$ cat config.mk
export PLATFORM = ihp-sg13g2
export DESIGN_NAME = logo_key_gen
export DESIGN_NICKNAME = d
export VERILOG_FILES = /design/src/rtl/logo_key_gen.sv
export SDC_FILE = /design/constraint.sdc
export NUM_CORES = 1
export LEC_CHECK = 0
export BUFFER_PORTS_ARGS = -buffer_cell sg13g2_buf_2
export CAP_MARGIN = 0
export CORE_MARGIN = 25
export CORE_UTILIZATION = 53
export CTS_BUF_LIST = sg13g2_buf_16
export CTS_CLUSTER_SIZE = 4
export DETAILED_ROUTE_END_ITERATION = 12
export PLACE_DENSITY_LB_ADDON = 0.08
export REMOVE_ABC_BUFFERS = 1
export SETUP_SLACK_MARGIN = 0.05
export SYNTH_ARGS = -nofsm -noshare
export SYNTH_HDL_FRONTEND = slang
export SYNTH_SLANG_ARGS = --single-unit
$ cat constraint.sdc
create_clock -name clk -period 3.25 [get_ports clk]
set_input_delay 0.325 -clock clk [delete_from_list [all_inputs] [get_ports clk]]
set_output_delay 0.325 -clock clk [all_outputs]
set_load 0.05 [all_outputs]
$ cat src/rtl/logo_key_gen.sv
// Logo blend-key generator: pixel position counters, logo window gating and a
// frame-synchronous fade envelope feeding a 2-stage alpha x level multiply.
module logo_key_gen #(
  parameter int H_START   = 16,
  parameter int V_START   = 8,
  parameter int LOGO_W    = 64,
  parameter int LOGO_H    = 32,
  parameter int FADE_STEP = 256
) (
  input  logic       clk,
  input  logic       reset,
  input  logic       frame_start,
  input  logic       line_start,
  input  logic       pix_valid,
  input  logic [9:0] logo_alpha,
  input  logic       logo_show,
  output logic [9:0] key_out,
  output logic       key_valid,
  output logic       fade_done,
  output logic [1:0] dbg_state,
  output logic [9:0] dbg_level
);

  typedef enum logic [1:0] {
    HIDDEN   = 2'd0,
    FADE_IN  = 2'd1,
    SHOWN    = 2'd2,
    FADE_OUT = 2'd3
  } fade_state_e;

  localparam logic [10:0] STEP    = 11'(FADE_STEP);
  localparam logic [10:0] LVL_MAX = 11'd1023;
  localparam logic [12:0] H_LO    = 13'(H_START);
  localparam logic [12:0] H_HI    = 13'(H_START + LOGO_W);
  localparam logic [12:0] V_LO    = 13'(V_START);
  localparam logic [12:0] V_HI    = 13'(V_START + LOGO_H);

  fade_state_e state_q, state_d;
  logic [9:0]  level_q, level_d;
  logic        fade_done_q, fade_done_d;
  logic [11:0] h_cnt_q, h_cnt_d, v_cnt_q, v_cnt_d;
  logic [11:0] col, line;
  logic        in_window;
  logic        pv_s1_q, win_s1_q;
  logic [9:0]  alpha_s1_q;
  logic        key_valid_q;
  logic [9:0]  key_out_q, key_d;
  logic [10:0] lvl_up;
  logic [9:0]  up_val, dn_val, step_val, shown_dn_val;
  logic        up_full, dn_zero;
  logic [19:0] prod;

  // The pixel's position accounts for a line_start/frame_start in the same cycle.
  always_comb begin
    col = line_start ? 12'd0 : h_cnt_q;
    if (line_start) line = frame_start ? 12'd0 : v_cnt_q + 12'd1;
    else            line = v_cnt_q;
    h_cnt_d = line_start ? 12'd0 : h_cnt_q;
    if (pix_valid) h_cnt_d = col + 12'd1;
    if (line_start)       v_cnt_d = line;
    else if (frame_start) v_cnt_d = 12'hFFF;
    else                  v_cnt_d = v_cnt_q;
    in_window = ({1'b0, col} >= H_LO) && ({1'b0, col} < H_HI) &&
                ({1'b0, line} >= V_LO) && ({1'b0, line} < V_HI);
  end

  always_comb begin
    lvl_up       = {1'b0, level_q} + STEP;
    up_full      = (lvl_up >= LVL_MAX);
    up_val       = up_full ? 10'd1023 : lvl_up[9:0];
    dn_zero      = ({1'b0, level_q} <= STEP);
    dn_val       = dn_zero ? 10'd0 : 10'({1'b0, level_q} - STEP);
    step_val     = (STEP >= LVL_MAX) ? 10'd1023 : STEP[9:0];
    shown_dn_val = (STEP >= LVL_MAX) ? 10'd0 : 10'(LVL_MAX - STEP);
  end

  // Fade envelope advances only on frame_start so a frame sees one level.
  always_comb begin
    state_d = state_q;
    level_d = level_q;
    if (frame_start) begin
      case (state_q)
        HIDDEN: if (logo_show) begin
          state_d = FADE_IN;
          level_d = step_val;
        end
        FADE_IN: if (!logo_show) begin
          state_d = FADE_OUT;
          level_d = dn_val;
        end else begin
          level_d = up_val;
          if (up_full) state_d = SHOWN;
        end
        SHOWN: if (!logo_show) begin
          state_d = FADE_OUT;
          level_d = shown_dn_val;
        end
        FADE_OUT: if (logo_show) begin
          state_d = FADE_IN;
          level_d = up_val;
        end else begin
          level_d = dn_val;
          if (dn_zero) state_d = HIDDEN;
        end
        default: state_d = HIDDEN;
      endcase
    end
    fade_done_d = frame_start && (state_d != state_q) &&
                  ((state_d == SHOWN) || (state_d == HIDDEN));
  end

  always_comb begin
    prod  = 20'(alpha_s1_q) * 20'(level_q);
    key_d = (pv_s1_q && win_s1_q) ? 10'(prod >> 10) : 10'd0;
  end

  always_ff @(posedge clk) begin
    if (reset) begin
      state_q     <= HIDDEN;
      level_q     <= 10'd0;
      fade_done_q <= 1'b0;
      h_cnt_q     <= 12'd0;
      v_cnt_q     <= 12'hFFF;
      pv_s1_q     <= 1'b0;
      win_s1_q    <= 1'b0;
      alpha_s1_q  <= 10'd0;
      key_valid_q <= 1'b0;
      key_out_q   <= 10'd0;
    end else begin
      state_q     <= state_d;
      level_q     <= level_d;
      fade_done_q <= fade_done_d;
      h_cnt_q     <= h_cnt_d;
      v_cnt_q     <= v_cnt_d;
      pv_s1_q     <= pix_valid;
      win_s1_q    <= in_window;
      alpha_s1_q  <= logo_alpha;
      key_valid_q <= pv_s1_q;
      key_out_q   <= key_d;
    end
  end

  assign key_out   = key_out_q;
  assign key_valid = key_valid_q;
  assign fade_done = fade_done_q;
  assign dbg_state = state_q;
  assign dbg_level = level_q;

endmodule

# Yosys cells after proc, flatten, opt, wreduce, memory -nomap -nowiden
# Cells that the tools add are included.
# totals
reg_bits	60
latchBits	0
mem_bits_rw	0
mem_bits_ro	0
in_bits	16
output_inout_bits	24
wordCells	62
mem_count	0
# op_classes
add_sub_neg	4
mul	1
div	0
n_lt_le_gt_ge	6
eq_ne	7
shifts	0
muxes	20
n_bitwise	1
reduce_logical	13
# op_table
operator	n
two-way mux 12 bit	6
two-way mux 10 bit	5
case mux 10 bit (3 select lines)	1
adder 12 x 1 -> 12 bit, second input constant	2
multiplier 10 x 10 -> 20 bit	1
two-way mux 2 bit	7
greater-or-equal comparator 12 x 4 -> 1 bit, second input constant	1
greater-or-equal comparator 12 x 5 -> 1 bit, second input constant	1
< comparator 12 x 6 -> 1 bit, second input constant	1
< comparator 12 x 7 -> 1 bit, second input constant	1
adder 10 x 9 -> 11 bit, second input constant	1
greater-or-equal comparator 11 x 10 -> 1 bit, second input constant	1
<= comparator 10 x 9 -> 1 bit, second input constant	1
subtractor 10 x 9 -> 10 bit, second input constant	1
case mux 2 bit (4 select lines)	1
== test 2 bit, second input constant	3
logical AND 1 bit	6
logical NOT 2 bit	2
inequality test 2 bit, second input constant	2
OR reduction 2 bit	2
AND reduction 3 bit	1
== test 2 x 1 -> 1 bit, second input constant	1
inequality test 2 bit	1
nonzero test 2 bit	1
other kinds (2)	2

# Logic depth before layout (Yosys ltp)
# Gate-level depths: netlist of run 1.
# logic_depth
depth_word	9
ltp_mapped	20
mapped_depth_nobuf	15

# Least setup slack after synthesis of run 1
# Ideal clock, no wire load.
# synth_timing
path_type	register to register
start	register level_q[6] (netlist: dbg_level[6])
end	register key_out_q[8] (netlist: key_out[8])
setup_ps	138
t_arrival_ps	2558
required_ps	3112
slack_ps	553
stages_incl_launch_ff	18
path_buffers	2
synth_period_minus_slack_ps	2697
path_cell_list	dfrbpq_1 buf_8 buf_16 nand2_2 and2_1 o21ai_1 xnor2_1 xor2_1 xnor2_1 xor2_1 xnor2_1 xnor2_1 o21ai_1 a221oi_1 a22oi_1 nor3_2 o21ai_1 a221oi_1
# synth_via
elab_chain_cells	1
# synth_rtl
item	line	text
from (decl)	39	logic [9:0] level_q, level_d;
from (signal assigned)	131	level_q <= level_d;
multiplier 10 x 10 -> 20 bit	113	prod = 20'(alpha_s1_q) * 20'(level_q);
to (signal assigned)	139	key_out_q <= key_d;
to (decl)	47	logic [9:0] key_out_q, key_d;
# Every way passes these cells.
# A chain may end at the register's enable or synchronous reset.

# Final worst setup path of run 1
# layout_timing
start	register alpha_s1_q[4]
end	register key_out_q[8] (netlist: key_out[8])
# layout_via
elab_chain_cells	1
# layout_rtl
item	line	text
from (decl)	45	logic [9:0] alpha_s1_q;
from (signal assigned)	137	alpha_s1_q <= logo_alpha;
multiplier 10 x 10 -> 20 bit	113	
# Every way passes these cells.

==> results of run 1 <==
cell families after synthesis:
logic type,count (synthesis)
AOI/OAI and AO/OA,199
xor gates and xnor gates,124
buffers and inverters,101
DFF,53
muxes,10
other,1
and+or+nand+nor,389
worst reg2reg max path: stages, from the launching register on:
cell	delay [ps]
dfrbpq_1	260
buf_2	190
nand2_2	130
xor2_1	140
xnor2_1	180
a21oi_1	110
nor2_1	170
xnor2_1	200
xor2_1	150
xnor2_1	120
xnor2_1	200
o21ai_1	90
a221oi_1	270
a22oi_1	190
nor3_2	200
o21ai_1	110
a221oi_1	140
state kept, by name, indices dropped and copies added (netlist names):
name and flops:
h_cnt_q 12, v_cnt_q 12, alpha_s1_q 10, key_out 10
dbg_level 3, dbg_state 2, fade_done 1, key_valid 1
pv_s1_q 1, win_s1_q 1
metal layers:
| metal | vias up | global-route usage [%] | part of all wire [%] |
|---|---|---|---|
| Metal1 | 3100 | - | - |
| Metal2 | 2588 | 19.9 | 54 |
| Metal3 | 173 | 11.1 | 42 |
| Metal4 | 3 | 0.182 | 4.4 |
| Metal5 | - | 0 | 0.039 |
placed cells by master (no fill, tap or decap), types with 30 or more instances in the layout:
master / netlist / layout
a21oi_1: 65 / 65
and2_1: 31 / 31
buf_1: 48 / 64
buf_2: 11 / 45
dfrbpq_1: 53 / 53
nand2_1: 92 / 92
nor2_1: 95 / 94
o21ai_1: 81 / 81
or2_1: 30 / 30
tiehi: 1 / 53
xnor2_1: 91 / 91
xor2_1: 33 / 33
final cells by class:
type	instances	area (sq um)	share of cell area, %
multi-input combinational	722	7290	62.2
sequential	53	2600	22.2
clock buffer	9	408	3.49
clock inverter	3	16.3	0.139
timing repair buffer	109	873	7.45
tie	53	385	3.28
inverter	26	143	1.22
worst max-delay path by stage:
stage / startpoint / end / cells after the start
3_5_place_dp: alpha_s1_q[0] / key_out[8] / 17
6_report: alpha_s1_q[4] / key_out[8] / 16
3_3_place_gp: alpha_s1_q[4] / key_out[8] / 16
4_1_cts: alpha_s1_q[0] / key_out[8] / 17
5_1_grt: alpha_s1_q[4] / key_out[8] / 16
2_1_floorplan: dbg_level[6] / key_out[8] / 15
power by group through the flow:
stage / combinational (W) / sequential (W) / clock [W]
finish: 0.000416 / 0.000914 / 0.000604
global route: 0.000460 / 0.000917 / 0.000641
CTS: 0.000409 / 0.000914 / 0.000619
detailed placement: 0.000407 / 0.000921 / 0
global placement: 0.000397 / 0.000920 / 0
floorplan: 0.000267 / 0.000957 / 0
cells in the mapped netlist (2+ instances only):
master / count
nor3_1: 22
buf_8: 6
buf_2: 11
nor3_2: 2
or2_1: 30
and2_1: 31
a21oi_1: 65
a21o_1: 26
or3_1: 4
nand3b_1: 7
a221oi_1: 8
xnor2_1: 91
nor4_1: 6
nor2b_1: 25
buf_4: 9
a22oi_1: 19
mux2_1: 10
and3_1: 7
dfrbpq_1: 53
xor2_1: 33
o21ai_1: 81
nand4_1: 12
buf_1: 48
or4_1: 2
inv_1: 25
nand3_1: 28
nor2_1: 95
nand2_1: 92
nand2b_1: 24
timing repair:
action / CTS / global route
hold endpoints to repair: 0 / 0
setup buffers: 0 / 6
endpoints found under the setup margin: 0 / 3
resized for setup: 0 / 2
stage by stage:
step | cell area, sq um | TNS (ps)
after global placement | 11200 | 0
after floorplan | 10400 | -11250
after global routing | 11700 | 0
final | 11700 | 0
after CTS | 11700 | 0
after detailed placement | 11200 | 0
==> impl_results.md, run 1 <==
* Area grow syn2layout at 8.51%
* PwrDens at roughly 170 nW/um^2
* Setup violations, final at 0
* Slew at the pin closest to its max-slew limit at 294 ps
* CP max FO at 8
* 1st-pass router iterations at 5
* Die X at about 190 microns
* Hold EP: key_valid
* Hold_ws at ~270 ps
* Max Freq at 0.334 GHz
* Clk pwr share at 31.2%
* GPL Wtd Cong at around 0.50
* Hold Crit Class: flip-flop to flip-flop
* Slew Limit Fails at 0
* Nets at 990
* CP Launch Type: flip-flop
* Via count at approximately 5900
* Fin util at between 50% and 60%
* Internal power at 0.00146 W
* Compound-gate portion of the synthesized area at about 18%
* NetSw at approximately 0.00047 W
* Die Area at ~37000 sq um
* Antenna violations before repair at 0
* Critical Path AT at around 3000 ps
* Drt via density at 6.01
* Reg2Reg Capture Point: key_out[8]
* Final Power at 0.00193 W
* Clk_skew at between 6 and 7 ps
* Multiplexer share of the synthesized area at under 10%
* Metal4 Wirelength at between 900 and 1000 microns
* Sequential-to-total area share from yosys stat at between 20% and 30%
* DRC viols at 0
* Slew HR at 88.3%
* DRT antenna net count at 0
* Mapped Area at 10800 sq um
* Buf+Inv Stages, Crit Path at 1
* DRT iter0 DRCs at between 300 and 400
* Core area at 19900 sq um
* Crit-path slowest cell: a221oi_1
* Synth warnings at 1
* Simple-gate area share of the yosys netlist at a little under a third
* Hold buffer count at CTS at 0
* CTS tree: built
* Pre-CTS WS at around 250 ps
* Status: completed
* Reg2Reg Depth at 16
* Global-route wire length before repair at 33800 microns
* Max VDD drop at about 13 mV
* DR WL Metal3 at between 8000 and 9000 microns
* Die Y at 193 microns
* Max cap viols at 0
* Post-Layout Cell Count at around 980
* Comb pwr share at between 20 and 25%
* Placed Cells incl. Taps at roughly 960
* Initial Util at a little over half
* Post-synth cell types at 34
* Final WS setup at 260 ps
* Layout fillers at 1181
* Seq cells post-synth at between 50 and 60
* WP data required at approximately 3300 ps
* Most frequent cell on the critical path: xnor2_1
* H-Tree Depth at 3
* CTS Buf Count at 9
* I/O pins at 40
* Max-fanout violation count at 0
* WL final at 20600 microns
* FF-to-FF setup slack at between 200 and 300 ps
* Start of the worst register-to-register path: alpha_s1_q[4]
* GRT Overall Usage at under 10%
* RSZ-0062 raised after global routing: no
* Inserted Diodes at 0
* Largest net degree at the start of global routing at 9
* Gate Count Post-Synth at just under 900
* Most used DFF post-synth: dfrbpq_1
* Slowest stage delay, CP at ~270 ps
* Sw frac at roughly 24%
* Mean Syn Cell Area at 12.3 sq um
* Yosys top cell by area: dfrbpq_1
* Clk slew on worst S/H paths at roughly 20 ps
* CTS root buf: buf_16
* Crit end category: flip-flop
* Grt ovf at 0
* Fin crit period at around 3000 ps
* Clock Sinks at 53
* Kind of critical path: flip-flop to flip-flop
* HPWL after detailed placement at around 17000 microns
* Clk Latency, worst-skew pair at between 150 and 200 ps
* Standard-cell rows at 37
* CTS Buffer Depth at 2
* Seq pwr share at between 40 and 50%
* Delay-heaviest family, CP: XOR/XNOR gates
* Fin. Hold Viols at 0
* Xor/xnor share of the synthesized area at between 15 and 20%
* Leakage power at 551 nW
* Layout cell share with drive strength beyond 1 at between 6 and 7%
* Vias in the first global route at 5685
* Port buffer count at 39
* Metal2 Wirelength at 11100 microns
* Cell Chain, Critical Path: buf_2 > nand2_2 > xor2_1 > xnor2_1 > a21oi_1 > nor2_1 > xnor2_1 > xor2_1 > xnor2_1 > xnor2_1 > o21ai_1 > a221oi_1 > a22oi_1 > nor3_2 > o21ai_1 > a221oi_1
* # Taps at 0
* Synth area leaders: dfrbpq_1 (24%), xnor2_1 (12%), o21ai_1 (6.8%)
* Final worst-path cycle share at between 90% and 100%
* Hold path start: pv_s1_q
* WHS Path Cells at 1
* Share of the synthesized area in the top cell type at 24.1%
* Drt wl/cell at roughly 21 microns
* Main combinational cell family by area after synthesis: simple AND/OR/NAND/NOR gates
Note: power is estimated with default switching activity, not from simulation.
==> run 2, diff against run 1 <==
--- a/config.mk
+++ b/config.mk
@@ -5,6 +5,7 @@
 export SDC_FILE = /design/constraint.sdc
 export NUM_CORES = 1
 export LEC_CHECK = 0
+export ABC_AREA = 1
 export BUFFER_PORTS_ARGS = -buffer_cell sg13g2_buf_2
 export CAP_MARGIN = 0
 export CORE_MARGIN = 25
==> run 2 against run 1 <==
  * Critical path depth rose by 9
  * Clock skew rose by 3.6 ps
  * First-iteration DRC count fell by 25%
  * Via count fell by 9.8%
  * Clock power fell by 3%
  * Combinational power barely moved
  * Largest power group unchanged
==> impl_results.md, run 2 <==
* Status: completed
* WP data required at 3300 ps (+30 ps)
* Max-fanout violation count at 0 (unchanged)
* Standard-cell rows at 36 (-2.7%)
* Post-synth cell types at 32 (-5.9%)
* Crit end category: flip-flop
* Max cap viols at 0 (unchanged)
* Layout cell share with drive strength beyond 1 at 12.5% (+6.3 points)
* Slew HR at 86.9% (-1.4 points)
* Setup violations, final at 0 (unchanged)
* Fin crit period at 2840 ps (-151 ps)
* DRT antenna net count at 0 (unchanged)
* Synth area leaders: dfrbpq_1 (25%), nand2_1 (11%), nand3_1 (9.3%)
* Core area at 18900 sq um (-5.0%)
* Hold buffer count at CTS at 0 (unchanged)
* Max VDD drop at 3.13 mV (-76%)
* Die Y at 189 microns (-1.8%)
* Metal2 Wirelength at 10000 microns (-9.9%)
* Post-Layout Cell Count at 995 (+2.1%)
* I/O pins at 40 (unchanged)
* DR WL Metal3 at 6560 microns (-24%)
* Seq cells post-synth at 53 (unchanged)
* HPWL after detailed placement at 14500 microns (-14%)
* Vias in the first global route at 5246 (-7.7%)
* Area grow syn2layout at 8.35%
* GRT Overall Usage at 6.60% (-0.95 points)
* Cell area after layout at 11100 sq um (-4.9%)
* Fin. Hold Viols at 0 (unchanged)
* RSZ-0062 raised after global routing: no
* Clock Sinks at 53 (unchanged)
* Drt wl/cell at 17.1 microns (-19%)
* Grt ovf at 0 (unchanged)
* Most common cell in the netlist: nand2_1
* # Taps at 0 (unchanged)
* Largest net degree at the start of global routing at 9 (unchanged)
* Placed Cells incl. Taps at 983 (+2.7%)
* Inserted Diodes at 0 (unchanged)
* Slew at the pin closest to its max-slew limit at 329 ps (+35.0 ps)
* 1st-pass router iterations at 4 (-1)
* Fin util at 59.0% (+0.086 points)
* Cts repair resizes at 0 (unchanged)
* Slew Limit Fails at 0 (unchanged)
* Highest metal used: Metal4
* Global-route wire length before repair at 29100 microns (-14%)
* PwrDens at 172 nW/um^2 (+4.1%)
* Nets at 1010 (+2.0%)
* Leakage power at 519 nW (-5.6%)
* Most used DFF post-synth: dfrbpq_1
* Seq. cell area at 2600 sq um (unchanged)
* Clk_skew at 9.65 ps (+3.57 ps)
* Layout fillers at 1137 (-3.7%)
* Share of the synthesized area in the top cell type at 25.3% (+1.2 points)
* Kind of critical path: flip-flop to flip-flop
* Via count at 5292 (-9.8%)
* Yosys top cell by area: dfrbpq_1
* CP max FO at 7 (-1)
* Final Power at 0.00191 W (-1.0%)
* Max Freq at 0.352 GHz (+5.3%)
* CP Launch Type: flip-flop
* CTS root buf: buf_16
* Post-CTS Setup Inserts at 0 (unchanged)
* Sequential-to-total area share from yosys stat at 25.3% (+1.2 points)
* Most common library cells after synthesis: nand2_1 (162), inv_1 (123), nand3_1 (105)
* Commonest non-fill, non-tap cells in the layout: nand2_1 (162), inv_1 (126), nand3_1 (105), a21oi_1 (69), nor2_1 (66)
* Hold Crit Class: flip-flop to flip-flop
* Final worst-path cycle share at 87.3% (-4.7 points)
* DRC viols at 0 (unchanged)
* Clk Latency, worst-skew pair at 170 ps (about the same)
* CTS Buffer Depth at 2 (unchanged)
* Die X at 189 microns (-1.8%)
* Most common cell after layout, fill and taps aside: nand2_1
* WL final at 17100 microns (-17%)
* CTS tree: built
* Mean Syn Cell Area at 11.4 sq um (-7.3%)
* GPL Wtd Cong at 0.481 (-4.7%)
* Drt via density at 5.32 (-12%)
* Metal4 Wirelength at 499 microns (-45%)
* Die Area at 35800 sq um (-3.5%)
* Gate Count Post-Synth at 901 (+2.7%)
* H-Tree Depth at 3 (unchanged)
* Multi-input gate area at 6470 sq um (-11%)
* CTS Buf Count at 9 (unchanged)
* Largest registers: h_cnt_q: 12 flops, v_cnt_q: 12 flops
* DRT iter0 DRCs at 273 (-25%)
* Setup TNS at 0 ps (unchanged)
* Port buffer count at 39 (unchanged)
* Synth warnings at 1 (unchanged)
* Clk slew on worst S/H paths at 20 ps (about the same)
* Critical Path AT at 2890 ps (-120 ps)
* Dpl cell area at 10700 sq um (-4.6%)
* Mapped Area at 10300 sq um (-4.7%)
* Initial Util at 54.5% (+0.16 points)
* Antenna violations before repair at 0 (unchanged)
run 2: cell count changes after synthesis, sizes merged, moves of 13 or more:
cell   delta
or2      -30
xor2     -13
nor2     -26
o21ai    -46
a21o     -22
buf      -44
nand2   +122
and2     -27
xnor2    -26
inv     +108
nand3    +77
run 2: worst paths after layout:
check                                  start         end  slack, ps  cells past startpoint
worst max register to register  dbg_level[6]  key_out[8]        410                     25
worst max-delay path            dbg_level[6]  key_out[8]        410                     25
worst min-delay path              h_cnt_q[9]  h_cnt_q[9]        270                      1
worst min register to register    h_cnt_q[9]  h_cnt_q[9]        270                      1
run 2: per-layer routing:
layer	up-vias	GRT usage (%)
Metal2	2196	17.9
Metal3	69	9.37
Metal4	0	0.0740
Metal1	3027	-
Metal5	-	0
run 2: kinds of logic after synthesis:
logic type | count (synthesis) | synth area share, %
AND/OR/NAND/NOR | 474 | 39.4
buffers and inverters | 165 | 11.8
AO/OA/AOI/OAI | 123 | 11.5
XOR/XNOR | 85 | 12.0
flip-flops | 53 | 25.3
other | 1 | 0.0706
run 2: stage by stage:
| step | hold WS (ps) | worst slack (ps) |
|---|---|---|
| final | 268 | 411 |
| after global routing | 271 | 96.4 |
| after CTS | 271 | 310 |
| after detailed placement | 265 | 322 |
| after global placement | 264 | 359 |
| after floorplan | 247 | -714 |
run 2: final cells by class:
cell class	count	area share, %
multi-input cells	682	58.0
flip-flops and latches	53	23.3
inverters	134	6.76
repair buffers	61	4.63
clock buffers	9	3.66
tie cells	53	3.45
clock inverters	3	0.147
run 2: report_power, final:
part	switching (W)	total, W	internal [W]
clock network	0.000182	0.000587	0.000405
logic	0.000259	0.000416	0.000156
registers	0.0000135	0.000912	0.000899
run 2: worst max-delay path: stages (launching register included):
cell and delay, ps:
dfrbpq_1 260, buf_2 180, nand2_2 180, o21ai_1 150, xnor2_1 240, xnor2_1 190
xnor2_1 170, a21oi_1 140, inv_1 50, nand2_1 60, nand2_2 60, xor2_1 120
nand2_2 90, nand2_2 50, xor2_1 120, nor2_1 80, nand3_1 110, nand2_2 50
nand2_2 50, nand2_2 40, nand3_1 90, nand2_2 60, nand3_1 70, nand2_1 50
nor2b_1 40, nor2b_2 40
==> run 3, diff against run 2 <==
==> constraint.sdc (replaced) <==
create_clock -name clk -period 2.8 [get_ports clk]
set_input_delay 0.28 -clock clk [delete_from_list [all_inputs] [get_ports clk]]
set_output_delay 0.28 -clock clk [all_outputs]
set_load 0.05 [all_outputs]
==> run 3 against run 2 <==
  * Register-to-register slack worse by 270 ps
  * Count of clock-buffer cells in the layout unchanged
  * First-iteration DRC count down 4.4%
  * Routed wire length up 7.1%
  * Non-clock buffer count up 67
  * Worst setup slack worse by 270 ps
  * Final cell count up 6.7%
  * Critical path type unchanged
  * Critical endpoint unchanged
  * Largest cell class unchanged
==> impl_results.md, run 3 (synthesized netlist as in run 2, its figures left out) <==
* Initial Util at 54.5% (unchanged)
* Standard-cell rows at 36 (unchanged)
* Max cap viols at 0 (unchanged)
* Clk_skew at 2.92 ps (-6.73 ps)
* Clk slew on worst S/H paths at 20 ps (about the same)
* WL final at 18300 microns (+7.1%)
* Final Power at 0.00228 W (+19%)
* Status: completed
* Leakage power at 481 nW (-7.4%)
* Fin crit period at 2660 ps (-184 ps)
* HPWL after detailed placement at 14800 microns (+1.8%)
* Clock Sinks at 53 (unchanged)
* Core area at 18900 sq um (unchanged)
* Metal2 Wirelength at 10800 microns (+8.1%)
* H-Tree Depth at 3 (unchanged)
* CP max FO at 8 (+1)
* Slew HR at 90.8% (+3.9 points)
* Clk Latency, worst-skew pair at 160 ps (about the same)
* Reg2Reg Depth at 27 (+8.0%)
* Grt Metal4 use at 0.0247% (-0.049 points)
* DRT iter0 DRCs at 261 (-4.4%)
* DRT antenna net count at 0 (unchanged)
* Inserted Diodes at 0 (unchanged)
* Setup violations, final at 0 (unchanged)
* Crit-path slowest cell: dfrbpq_2
* Vias in the first global route at 5201 (-0.86%)
* Slew Limit Fails at 0 (unchanged)
* Slew at the pin closest to its max-slew limit at 232 ps (-97.0 ps)
* Reg2Reg Capture Point: key_out[8]
* Final WS setup at 145 ps (-266 ps)
* Max Freq at 0.377 GHz (+6.9%)
* Kind of critical path: flip-flop to flip-flop
* Max VDD drop at 4.60 mV (+47%)
* DR WL Metal3 at 6890 microns (+5.0%)
* Crit end category: flip-flop
* Critical path origin: dbg_level[6]
* Slowest stage delay, CP at 200 ps (-60 ps)
* Die Y at 189 microns (unchanged)
* Metal4 Wirelength at 544 microns (+9.0%)
* Commonest non-fill, non-tap cells in the layout: nand2_1 (134), inv_1 (121), nand3_1 (105), nand2_2 (81), buf_1 (77)
* Global-route wire length before repair at 29600 microns (+1.9%)
* RSZ-0062 raised after global routing: yes
* Area grow syn2layout at 15.4%
* Most common cell after layout, fill and taps aside: nand2_1
* Port buffer count at 39 (unchanged)
* Max-fanout violation count at 0 (unchanged)
* Fin util at 62.9% (+3.8 points)
* Drt wl/cell at 17.2 microns (+0.30%)
* Critical Path AT at 2700 ps (-190 ps)
* Die Area at 35800 sq um (unchanged)
* Die X at 189 microns (unchanged)
* CTS Buffer Depth at 2 (unchanged)
* Via count at 5607 (+6.0%)
* Drt via density at 5.28 (-0.73%)
* 1st-pass router iterations at 4 (unchanged)
* PwrDens at 192 nW/um^2 (+12%)
* Placed Cells incl. Taps at 993 (+1.0%)
* Nets at 1077 (+6.6%)
* Grt ovf at 0 (unchanged)
* Hold Crit Class: primary input to flip-flop
* # Taps at 0 (unchanged)
* Fin. Hold Viols at 0 (unchanged)
* Largest net degree at the start of global routing at 9 (unchanged)
* GRT Metal2 Usage at 18.4% (+0.42 points)
* Largest registers: h_cnt_q: 12 flops, v_cnt_q: 12 flops
* DRC viols at 0 (unchanged)
* Antenna violations before repair at 0 (unchanged)
* GPL Wtd Cong at 0.469 (-2.5%)
* CTS root buf: buf_16
* Start of the worst register-to-register path: dbg_level[6]
* I/O pins at 40 (unchanged)
* CTS Buf Count at 9 (unchanged)
* Layout cell share with drive strength beyond 1 at 17.2% (+4.8 points)
* Hold_ws at 268 ps (+0.155 ps)
* Final worst-path cycle share at 94.8% (+7.5 points)
* Pre-CTS WS at 104 ps (-218 ps)
* Post-Layout Cell Count at 1062 (+6.7%)
* GRT Overall Usage at 6.73% (+0.12 points)
* CTS tree: built
* WP data required at 2850 ps (-450 ps)
* Metal3 Use GR at 9.52% (+0.14 points)
* CP Launch Type: flip-flop
* Worst Setup EP: key_out[8]
* Most frequent cell on the critical path: nand2_2
* GR peak layer: Metal2
* FF-to-FF setup slack at 140 ps (-270 ps)
## run 3: worst min path at each step
stage / endpoint / startpoint / slack [ps] / cells after the start
after floorplan: h_cnt_q[9] / h_cnt_q[9] / 250 / 1
after global placement: h_cnt_q[9] / h_cnt_q[9] / 260 / 1
after detailed placement: h_cnt_q[9] / h_cnt_q[9] / 260 / 1
after CTS: alpha_s1_q[8] / logo_alpha[8] / 250 / 2
after global routing: alpha_s1_q[8] / logo_alpha[8] / 250 / 2
final: alpha_s1_q[8] / logo_alpha[8] / 270 / 2
## run 3: routing by layer
metal / part of all wire, % / vias up
Metal3: 38 / 87
Metal4: 3.0 / 2
Metal5: 0.11 / -
Metal2: 59 / 2361
Metal1: - / 3157
## run 3: cell type report
| cell class | instances | area, sq um |
|---|---|---|
| clock buffer | 9 | 408 |
| multi-input combinational | 682 | 6620 |
| tie | 53 | 385 |
| timing repair buffer | 128 | 1070 |
| inverter | 134 | 762 |
| clock inverter | 3 | 16.3 |
| fill | 1120 | 7010 |
| sequential | 53 | 2600 |
## run 3: critical path, delay by kind of cell (launching register included)
kind                   cells  cell delay (ps)
AND/OR/NAND/NOR           19             1550
buffers and inverters      4              350
XOR/XNOR                   2              250
AO/OA/AOI/OAI              2              200
flip-flops                 1              200
## run 3: what timing repair did
item | in CTS | in global routing
setup buffers | 0 | 57
endpoints found under the hold margin | 0 | 0
hold buffers | 0 | 0
resized for setup | 0 | 57
endpoints found under the setup margin | 0 | 7
## run 3: report_power, final
part           total (W)  internal [W]  switching, W
Clock           0.000686      0.000470      0.000216
Combinational   0.000536      0.000212      0.000324
Sequential       0.00106       0.00104     0.0000159
Total            0.00228       0.00173      0.000556
## run 3: metrics by stage
stage                     area, sq um  setup TNS (ps)
final                           11900               0
after global routing            11900            -300
after CTS                       11200               0
after detailed placement        10800               0
after global placement          10800               0
after floorplan                 10200          -10160
